===== src/rtl/stopwatch_ctrl.sv =====
// stopwatch_ctrl: button conditioning, IDLE/RUN/PAUSE control and 1 Hz tick prescaler for the MM:SS stopwatch.
// Optional long-press clear on btn_startstop is enabled by defining STOPWATCH_LONGPRESS_CLEAR_EN.
module stopwatch_ctrl #(
    parameter int DEBOUNCE_CYC = 50,
    parameter int TICK_DIV     = 5000,
    parameter int LONG_CYC     = 10000
) (
    input  logic       clkin,
    input  logic       reset,
    input  logic       btn_startstop,
    input  logic       btn_clear,
    output logic       run,
    output logic       tick,
    output logic       clear_pulse,
    output logic [1:0] state
);
    localparam int DW = (DEBOUNCE_CYC > 1) ? $clog2(DEBOUNCE_CYC) : 1;
    localparam int PW = (TICK_DIV > 1) ? $clog2(TICK_DIV) : 1;
    localparam logic [DW-1:0] DB_MAX = DW'(DEBOUNCE_CYC - 1);
    localparam logic [PW-1:0] PR_MAX = PW'(TICK_DIV - 1);

    typedef enum logic [1:0] {IDLE = 2'b00, RUN = 2'b01, PAUSE = 2'b10} state_t;

    // Button vectors: bit 0 is startstop, bit 1 is clear.
    logic [1:0]         s1_q, s1_d, s2_q, s2_d, db_q, db_d, dly_q, dly_d, press;
    logic [1:0][DW-1:0] cnt_q, cnt_d;
    state_t             state_q, state_d;
    logic [PW-1:0]      presc_q, presc_d;
    logic               tick_q, tick_d, clear_pulse_q, clear_pulse_d;
    logic               long_clr, clr, wrap;

    // Synchronize raw buttons and accept a new level only after it has been stable long enough.
    always_comb begin
        s1_d  = {btn_clear, btn_startstop};
        s2_d  = s1_q;
        dly_d = db_q;
        for (int i = 0; i < 2; i++) begin
            cnt_d[i] = (s2_q[i] != db_q[i] && cnt_q[i] != DB_MAX) ? cnt_q[i] + 1'b1 : '0;
            db_d[i]  = (s2_q[i] != db_q[i] && cnt_q[i] == DB_MAX) ? s2_q[i] : db_q[i];
        end
    end

    // Synchronizer, debounce and press-edge registers; buttons reset to the released level.
    always_ff @(posedge clkin or negedge reset) begin
        if (!reset) begin
            s1_q  <= '1;
            s2_q  <= '1;
            db_q  <= '1;
            dly_q <= '1;
            cnt_q <= '0;
        end else begin
            s1_q  <= s1_d;
            s2_q  <= s2_d;
            db_q  <= db_d;
            dly_q <= dly_d;
            cnt_q <= cnt_d;
        end
    end

    assign press = dly_q & ~db_q;

`ifdef STOPWATCH_LONGPRESS_CLEAR_EN
    localparam int LW = $clog2(LONG_CYC + 1);
    localparam logic [LW-1:0] LP_FIRE = LW'(LONG_CYC - 1);
    localparam logic [LW-1:0] LP_SAT  = LW'(LONG_CYC);
    logic [LW-1:0] lp_q, lp_d;

    // Long-press timer saturates past the fire point so one hold clears only once.
    always_comb begin
        lp_d     = db_q[0] ? '0 : (lp_q == LP_SAT) ? lp_q : lp_q + 1'b1;
        long_clr = ~db_q[0] && (lp_q == LP_FIRE);
    end

    // Long-press timer register.
    always_ff @(posedge clkin or negedge reset) begin
        if (!reset) lp_q <= '0;
        else        lp_q <= lp_d;
    end
`else
    assign long_clr = 1'b0;
`endif

    // Next state, prescaler and pulse outputs; clear overrides startstop and suppresses a pending tick.
    always_comb begin
        clr           = press[1] | long_clr;
        wrap          = presc_q == PR_MAX;
        state_d       = clr ? IDLE : !press[0] ? state_q : (state_q == RUN) ? PAUSE : RUN;
        presc_d       = (clr || state_q == IDLE) ? '0 : (state_d != RUN) ? presc_q : wrap ? '0 : presc_q + 1'b1;
        tick_d        = !clr && state_q != IDLE && state_d == RUN && wrap;
        clear_pulse_d = clr;
    end

    // Control FSM with registered tick and clear pulses.
    always_ff @(posedge clkin or negedge reset) begin
        if (!reset) begin
            state_q       <= IDLE;
            presc_q       <= '0;
            tick_q        <= 1'b0;
            clear_pulse_q <= 1'b0;
        end else begin
            state_q       <= state_d;
            presc_q       <= presc_d;
            tick_q        <= tick_d;
            clear_pulse_q <= clear_pulse_d;
        end
    end

    assign state       = state_q;
    assign run         = state_q == RUN;
    assign tick        = tick_q;
    assign clear_pulse = clear_pulse_q;
endmodule


===== config.mk =====
export PLATFORM = asap7
export DESIGN_NAME = stopwatch_ctrl
export DESIGN_NICKNAME = d
export VERILOG_FILES = /design/src/rtl/stopwatch_ctrl.sv
export SDC_FILE = /design/constraint.sdc
export NUM_CORES = 1
export LEC_CHECK = 0
export BUFFER_PORTS_ARGS = -buffer_cell BUFx2_ASAP7_75t_R
export CORE_MARGIN = 2
export CORE_UTILIZATION = 50
export CORNER = WC
export DETAILED_ROUTE_END_ITERATION = 6
export GPL_TIMING_DRIVEN = 0
export PLACE_DENSITY = 0.72
export SYNTH_ARGS = -nofsm -noshare
export SYNTH_HDL_FRONTEND = slang
export SYNTH_SLANG_ARGS = --single-unit

===== constraint.sdc =====
# times in ps, capacitances in fF
create_clock -name clkin -period 600 [get_ports clkin]
set_input_delay 30 -clock clkin [delete_from_list [all_inputs] [get_ports clkin]]
set_output_delay 30 -clock clkin [all_outputs]
set_load 3 [all_outputs]

==> metrics.txt, run 1 <==
starting DRC count in detailed routing 39; status finished clean; vias in the first global route approximately 1500; # clock sinks 37; WP data required roughly 700 ps; P_leak 308 nW; worst reg2reg path startpoint presc_q[0]; crit path kind flop to flop; switching power between 0.00002 and 0.000025 W; P per Cell Area 2400 nW/um^2; Warnings, synthesis 1; reg2reg path depth 6; Buffers on Ports 8; Antenna Cells 0; Slew @ Worst Pin approximately 260 ps; CTS buffer count 5; RSZ-0062 raised after global routing false; CTS clk-pin slew, worst paths 49 ps; CP Launch Type flop; Power Total 0.0000729 W; CTS root buffer BUFx2; Starting Density 0.537; core box area 47.7 sq um; Sequential Power Share 0.492; Synth async-reset ratio 1.00; via count 1600; DRC Markers 0; Cell variety after synth 25; area of the multi-input gates around 10 sq um; remaining global-route overflow 0; WHS 17.3 ps; power share of the clock group 0.422; Setup Skew 8.05 ps; Yosys reg bits 37; Final TNS setup 0 ps; remaining antenna violation count 0; crit path time final 495 ps; worst endpoint data arrival time roughly 580 ps; global-route wire length before repair 652 um; largest net degree at the start of global routing 38; register area 14.0 sq um; routed len/inst 1.43 um; Setup crit end presc_q[10]; Die Ht roughly 11 um; final hold violation count 0; hold buffers post-CTS 7; Resized Gates After CTS 0; total wire length 385 um; detailed placer's ending HPWL 278 um; Fmax 2.02 GHz; TritonCTS clock tree built; max_slew headroom 0.173; Slew Viols, Final 0; Tcrit/Tclk final 0.825; crit-path max FO 6; fraction of layout cells with a size suffix above 1 0.292; Synth Flop Type DFFASRHQNx1; r2r setup slk around 110 ps; post-synthesis cell count 161; final setup vio count 0; H-tree Lvls 2; DR vias/cell approximately 5.9; Setup crit end kind flop; gr usage total 0.0391; Die X 11.2 um; CP Launch Point presc_q[0]; Final nets 223; CTS Buffer Depth 2; routability cong. ~0.57; R2R Path End presc_q[10]; Worst-Skew Late Latency 79 ps; worst hold path class primary input to async pin; Syn-to-layout area delta 18.6%; power share of the combinational group 0.086; Synth Area per Inst 0.159 sq um; worst vdd ir 0.601 mV; P_int 0.0000498 W; area of the die 125 sq um; sequential element share of the synthesized area 0.547; Post CTS Setup Buffer Count 0; synthesized area 25.7 sq um; max cap viols 0; fill count 255; num rows 25; # IOs 9; Pre-Repair DR Iteration Count 3; sw frac 0.312
flip-flops by register name, summed over array words and instances, names as in the netlist:
| signal | count |
|---|---|
| state | 2 |
| db_q | 2 |
| presc_q | 13 |
| s2_q | 2 |
| dly_q | 2 |
| tick | 1 |
| s1_q | 2 |
| cnt_q | 12 |
| clear_pulse | 1 |
layout by cell type, fill, tap and decap left out:
| master | instances |
|---|---|
| AND2x2 | 8 |
| AND5x1 | 2 |
| AND4x1 | 1 |
| AO21x1 | 4 |
| OA211x2 | 7 |
| OR3x1 | 10 |
| AOI21x1 | 4 |
| OR4x1 | 2 |
| BUFx2 | 28 |
| OR4x2 | 1 |
| NOR3x1 | 2 |
| INVx2 | 1 |
| XOR2x2 | 6 |
| OA21x2 | 2 |
| INVx3 | 1 |
| BUFx6f | 1 |
| BUFx10 | 1 |
| INVx1 | 16 |
| OR5x1 | 3 |
| AND3x1 | 13 |
| NOR2x1 | 2 |
| OR2x2 | 7 |
| OR2x6 | 1 |
| NAND2x1 | 9 |
| OAI21x1 | 13 |
| TIEHIx1 | 37 |
| DFFASRHQNx1 | 37 |
routing by layer:
metal,vias to the layer above,global-route usage,wire [um]
M4,8,0.0155,29
M3,63,0.0759,190
M7,-,0,0
M2,911,0.0890,159
M6,0,0,0
M1,618,-,-
M5,0,0.00961,6
final cells by class:
class                      count  share of cell area
tap                           50              0.0479
clock buffer                   6              0.0187
tie                           37              0.0532
clock inverter                 1             0.00240
sequential                    37               0.461
buffer                         9              0.0240
multi-input combinational     97               0.332
timing repair buffer          15              0.0359
inverter                      17              0.0249
kinds of logic (layout without fill, tap and decap cells):
kind of cell           Yosys count  count (layout)  synth area share
AND/OR/NAND/NOR                 61              61             0.226
flip-flops                      37              37             0.547
buffers and inverters           26              48            0.0580
XOR/XNOR                         6               6            0.0375
other                            1              37           0.00170
AO/OA/AOI/OAI                   30              30             0.131
synthesized netlist by cell type (3+ instances only):
cell type	number	area, sq um
DFFASRHQNx1	37	14.0
AND2x2	8	0.700
AOI21x1	4	0.467
AND3x1	13	1.14
OR3x1	10	0.875
BUFx2	8	0.583
AO21x1	4	0.350
XOR2x2	6	0.962
OR5x1	3	0.350
NAND2x1	9	0.787
OA211x2	7	0.816
INVx1	16	0.700
OR2x2	7	0.612
OAI21x1	13	1.52
how the worst min path moves through the flow:
stage	start	end	cells after the start
CTS	btn_clear	s1_q[1]	4
global route	btn_clear	s1_q[1]	4
floorplan	reset	db_q[0]	0
global placement	btn_startstop	s1_q[0]	1
finish	reset	presc_q[11]	2
detailed placement	btn_clear	s1_q[1]	1
critical path: stages (launching register included):
cell         delay [ps]
DFFASRHQNx1         131
OR3x1                72
OR4x2                92
OR2x6                50
OR4x1                66
OA211x2              60
BUFx6f               27
metrics by stage:
| step | util | std cells | worst slack (ps) | area (sq um) |
|---|---|---|---|---|
| floorplan | - | 197 | 124 | 27.2 |
| global route | 0.637 | 269 | 97.7 | 30.4 |
| global placement | 0.613 | 255 | 110 | 29.3 |
| detailed placement | 0.613 | 255 | 107 | 29.3 |
| finish | 0.637 | 269 | 105 | 30.4 |
| CTS | 0.637 | 269 | 107 | 30.4 |
power groups by stage:
stage          combinational [W]  sequential (W)   clock, W
5_1_grt               0.00000664       0.0000360  0.0000329
2_1_floorplan         0.00000401       0.0000369          0
3_5_place_dp          0.00000560       0.0000370          0
4_1_cts               0.00000621       0.0000359  0.0000314
6_report              0.00000626       0.0000359  0.0000308
3_3_place_gp          0.00000550       0.0000370          0
(Power assumes the default switching activity.)
==> inputs of run 2 (changes only) <==
==> constraint.sdc (replaced) <==
# times in ps, capacitances in fF
create_clock -name clkin -period 460 [get_ports clkin]
set_input_delay 23 -clock clkin [delete_from_list [all_inputs] [get_ports clkin]]
set_output_delay 23 -clock clkin [all_outputs]
set_load 3 [all_outputs]
==> metrics.txt, run 2 (synthesized netlist as in run 1, its figures left out) <==
WP data required 539 ps (was 682 ps); core box area 47.7 sq um (unchanged); H-tree Lvls 2 (unchanged); Power Total 0.0000961 W (was 0.0000729 W); CP max-delay cell DFFASRHQNx1 (unchanged); final setup vio count 0 (unchanged); status finished clean (unchanged); # IOs 9 (unchanged); Setup crit end kind flop (unchanged); placed inst area 29.3 sq um (unchanged); remaining global-route overflow 0 (unchanged); CTS buffer count 5 (unchanged); CTS Buffer Depth 2 (unchanged); WHS 8.37 ps (was 17.3 ps); Final TNS setup 0 ps (unchanged); Final nets 231 (was 223); fill count 249 (was 255); crit path kind flop to flop (unchanged); gr usage total 0.0414 (was 0.0391); Buffers on Ports 8 (unchanged); routed len/inst 1.48 um (was 1.43 um); TritonCTS clock tree built (unchanged); Reg with most FFs presc_q (unchanged); total wire length 412 um (was 385 um); CP Launch Type flop (unchanged); max_slew headroom 0.166 (was 0.173); CTS root buffer BUFx2 (unchanged); crit-path max FO 4 (was 6); largest net degree at the start of global routing 38 (unchanged); vias in the first global route 1522 (was 1480); Largest regs presc_q x13, cnt_q x12 (unchanged); Slew @ Worst Pin 267 ps (was 265 ps); post-route cell area 31.1 sq um (was 30.4 sq um); via count 1657 (was 1600); Die Ht 11.2 um (unchanged); final setup margin 8.01 ps (was 105 ps); Die X 11.2 um (unchanged); final hold violation count 0 (unchanged); num rows 25 (unchanged); worst endpoint data arrival time 531 ps (was 577 ps); area of the multi-input gates 10.1 sq um (unchanged); fraction of layout cells with a size suffix above 1 0.320 (was 0.292); max cap viols 0 (unchanged); DR vias/cell 5.96 (was 5.95); Setup Skew 8.57 ps (was 8.05 ps); remaining antenna violation count 0 (unchanged); Starting Density 0.537 (unchanged); Antenna Cells 0 (unchanged); Fmax 2.21 GHz (was 2.02 GHz); routability cong. 0.560 (was 0.573); # clock sinks 37 (unchanged); global-route wire length before repair 682 um (was 652 um); starting DRC count in detailed routing 59 (was 39); area of the die 125 sq um (unchanged); detailed placer's ending HPWL 296 um (was 278 um); post-place setup slack -34.2 ps (was 107 ps); Slew Viols, Final 0 (unchanged); CTS clk-pin slew, worst paths 52 ps (was 49 ps); Pre-Repair DR Iteration Count 4 (was 3); P per Cell Area 3090 nW/um^2 (was 2400 nW/um^2); DRC Markers 0 (unchanged); P_leak 323 nW (was 308 nW); worst vdd ir 0.957 mV (was 0.601 mV); crit-path cells OR3x1, OR4x2, OR2x6, OR4x1, OA211x2, BUFx6f (unchanged); crit path time final 452 ps (was 495 ps); Tcrit/Tclk final 0.983 (was 0.825); RSZ-0062 raised after global routing false (unchanged); max reg flops 13 (unchanged); worst hold path class primary input to async pin (unchanged); Syn-to-layout area delta 21.2% (was 18.6%); Worst-Skew Late Latency 80 ps (was 79 ps); register area 14.0 sq um (unchanged); CP peak stage delay 107 ps (was 131 ps); most frequent cells in the layout DFFASRHQNx1, TIEHIx1, BUFx2 (unchanged)
[run 2: report_power, final]
group | internal, W | switching (W)
clock network | 0.0000161 | 0.0000251
registers | 0.0000451 | 0.00000158
logic | 0.00000329 | 0.00000463
[run 2: final timing paths]
kind,start,endpoint,slack [ps],cells past startpoint
worst min-delay path,reset,presc_q[1],8,2
worst max register to register,presc_q[0],presc_q[10],8,6
worst max-delay path,presc_q[0],presc_q[10],8,6
min in group clkin,btn_startstop,s1_q[0],14,4
max in group asynchronous,reset,s1_q[0],326,2
worst min register to register,s1_q[0],s2_q[0],60,1
[run 2: repair_timing]
action,in CTS,in global routing
pin swaps,1,1
hold endpoints to repair,31,0
setup buffers,3,5
hold buffers,7,0
endpoints found under the setup margin,5,10
gates resized for setup,1,1
[run 2: final cells by class]
cell class,count,area share
Tap cell,50,0.0469
Inverter,17,0.0244
Timing Repair Buffer,23,0.0539
Clock buffer,6,0.0173
Buffer,9,0.0244
Tie cell,37,0.0520
Multi-Input combinational cell,97,0.325
Clock inverter,2,0.00516
Sequential cell,37,0.451
[run 2: critical path, delay by kind of cell (launching register included)]
family,cells,cell delay [ps]
AOI/OAI and AO/OA,1,61
buffers and inverters,1,28
DFF,1,107
and+or+nand+nor,4,256
[run 2: per-stage QoR]
stage | instances | util
after global placement | 255 | 0.613
final | 278 | 0.651
after global routing | 278 | 0.651
after CTS | 273 | 0.643
after floorplan | 197 | -
after detailed placement | 255 | 0.613
[run 2: per-layer routing]
metal	routed length (um)	track usage
M6	0	0
M4	30	0.0164
M5	6	0.00961
M3	214	0.0883
M7	0	0
M2	160	0.0856
==> inputs of run 3 (changes only) <==
==> config.mk (replaced) <==
export PLATFORM = asap7
export DESIGN_NAME = stopwatch_ctrl
export DESIGN_NICKNAME = d
export VERILOG_FILES = /design/src/rtl/stopwatch_ctrl.sv
export SDC_FILE = /design/constraint.sdc
export NUM_CORES = 1
export LEC_CHECK = 0
export BUFFER_PORTS_ARGS = -buffer_cell BUFx4_ASAP7_75t_R
export CORE_MARGIN = 2
export CORE_UTILIZATION = 25
export CORNER = WC
export DETAILED_ROUTE_END_ITERATION = 6
export GPL_TIMING_DRIVEN = 0
export PLACE_DENSITY = 0.45
export SYNTH_ARGS = -nofsm -noshare
export SYNTH_HDL_FRONTEND = slang
export SYNTH_SLANG_ARGS = --single-unit
==> metrics.txt, run 3 (synthesized netlist as in run 1, its figures left out) <==
P per Cell Area 3260 nW/um^2 (was 3090 nW/um^2); gr usage total 0.0279 (was 0.0414); fill count 491 (was 249); most frequent cells in the layout DFFASRHQNx1, TIEHIx1, BUFx2 (unchanged); Fmax 2.22 GHz (was 2.21 GHz); num rows 36 (was 25); DRC Markers 0 (unchanged); area of the die 200 sq um (was 125 sq um); final setup margin 10.4 ps (was 8.01 ps); Worst-Skew Late Latency 80 ps (about the same); CTS Buffer Depth 2 (unchanged); P_int 0.0000727 W (was 0.0000645 W); Pre-Repair DR Iteration Count 2 (was 4); detailed placer's ending HPWL 286 um (was 296 um); Worst path top cell family by delay simple AND/OR/NAND/NOR gates (unchanged); post-layout util 0.332 (was 0.651); starting DRC count in detailed routing 32 (was 59); final hold violation count 0 (unchanged); Largest regs presc_q x13, cnt_q x12 (unchanged); Syn-to-layout area delta 26.2% (was 21.2%); CP max-delay cell DFFASRHQNx1 (unchanged); via count 1630 (was 1657); max cap viols 0 (unchanged); post-place setup slack -33.7 ps (was -34.2 ps); crit path kind flop to flop (unchanged); Buffers on Ports 8 (unchanged); remaining global-route overflow 0 (unchanged); RSZ-0062 raised after global routing false (unchanged); max reg flops 13 (unchanged); P_leak 343 nW (was 323 nW); vias in the first global route 1463 (was 1522); Reg with most FFs presc_q (unchanged); Final nets 234 (was 231); # clock sinks 37 (unchanged); max_slew headroom 0.374 (was 0.166); power share of the combinational group 0.082 (was 0.085); CP Launch Type flop (unchanged); CTS buffer count 5 (unchanged); routability cong. 0.524 (was 0.560); CTS clk-pin slew, worst paths 60 ps (was 52 ps); TritonCTS clock tree built (unchanged); worst endpoint data arrival time 535 ps (was 531 ps); Setup crit end kind flop (unchanged); WP data required 545 ps (was 539 ps); Antenna Cells 0 (unchanged); crit-path max FO 6 (was 4); Die X 14.1 um (was 11.2 um); H-tree Lvls 2 (unchanged); final setup vio count 0 (unchanged); CP bufs+invs 1 (unchanged); core box area 97.6 sq um (was 47.7 sq um); fraction of layout cells with a size suffix above 1 0.329 (was 0.320); CTS root buffer BUFx2 (unchanged); Sequential Power Share 0.443 (was 0.486); global-route wire length before repair 732 um (was 682 um); CP peak stage delay 106 ps (was 107 ps); status finished clean (unchanged); worst vdd ir 1.29 mV (was 0.957 mV); dpl cells 277 (was 255); crit-path cells OR3x1, OR4x2, OR2x6, OR4x1, OA211x2, BUFx6f (unchanged); switching power 0.0000325 W (was 0.0000314 W); Slew Viols, Final 0 (unchanged); remaining antenna violation count 0 (unchanged); worst hold path class primary input to async pin (unchanged); largest net degree at the start of global routing 30 (was 38); Final TNS setup 0 ps (unchanged); register area 14.0 sq um (unchanged); crit path time final 450 ps (was 452 ps); Tcrit/Tclk final 0.977 (was 0.983); Starting Density 0.263 (was 0.537); sw frac 0.308 (was 0.326); routed len/inst 1.41 um (was 1.48 um); power share of the clock group 0.475 (was 0.429); Slew @ Worst Pin 200 ps (was 267 ps); Die Ht 14.1 um (was 11.2 um); DR vias/cell 5.38 (was 5.96); total wire length 428 um (was 412 um); area of the multi-input gates 10.1 sq um (unchanged); # IOs 9 (unchanged); Setup Skew 9.21 ps (was 8.57 ps); non-filler instance count after layout 303 (was 278)
run 3: changes by cell type in the layout (fill, tap and decap cells not counted):
cell and delta:
BUFx10 +2, BUFx4 +8, BUFx2 -7, INVx3 -1
BUFx8 -1, BUFx3 +2
run 3: routing by layer:
layer | part of all wire | vias up | GRT usage | routed length (um)
M1 | - | 641 | - | -
M6 | 0 | 0 | 0 | 0
M7 | 0 | - | 0 | 0
M4 | 0.042 | 8 | 0.00701 | 18
M3 | 0.45 | 46 | 0.0511 | 194
M2 | 0.47 | 935 | 0.0671 | 201
M5 | 0.030 | 0 | 0.0117 | 13
run 3: layout make-up:
type / instances / share of cell area
plain buffers: 9 / 0.0234
clock buffers: 7 / 0.0239
clock inverters: 1 / 0.00270
inverters: 17 / 0.0234
multi-input cells: 97 / 0.312
flip-flops and latches: 37 / 0.433
well taps: 72 / 0.0648
tie cells: 37 / 0.0500
repair buffers: 26 / 0.0666
run 3: through the flow:
stage	power, W	area [sq um]	hold slack (ps)
3_5_place_dp	0.0000558	30.2	41.7
4_1_cts	0.000107	32.1	2.90
2_1_floorplan	0.0000532	27.2	-19.8
5_1_grt	0.000110	32.4	1.39
6_report	0.000106	32.4	5.48
3_3_place_gp	0.0000558	30.2	41.5
run 3: path summary, 6_finish.rpt:
check / from / cells after the start / slack (ps) / endpoint
worst max-delay path: presc_q[0] / 6 / 10 / presc_q[10]
worst min-delay path: reset / 4 / 5 / s2_q[0]
worst max register to register: presc_q[0] / 6 / 10 / presc_q[10]
worst min register to register: s1_q[0] / 1 / 58 / s2_q[0]
max in group asynchronous: reset / 5 / 307 / presc_q[3]
min in group clkin: btn_clear / 4 / 25 / s1_q[1]
run 3: timing repair:
item,in CTS,in global routing
hold buffers,10,0
endpoints found under the setup margin,6,10
endpoints found under the hold margin,39,0
setup buffers,4,4
pin swaps,2,3
gates resized for setup,1,1
run 3: tightest hold or removal path, stage by stage:
cell and delay [ps]:
BUFx2 19, BUFx2 22, BUFx2 22, BUFx4 45
run 3: power groups by stage:
| stage | sequential, W | combinational [W] | clock, W |
|---|---|---|---|
| 6_report | 0.0000468 | 0.00000864 | 0.0000501 |
| 5_1_grt | 0.0000469 | 0.00000942 | 0.0000541 |
| 4_1_cts | 0.0000468 | 0.00000870 | 0.0000518 |
| 3_5_place_dp | 0.0000483 | 0.00000753 | 0 |
| 3_3_place_gp | 0.0000483 | 0.00000747 | 0 |
| 2_1_floorplan | 0.0000481 | 0.00000517 | 0 |
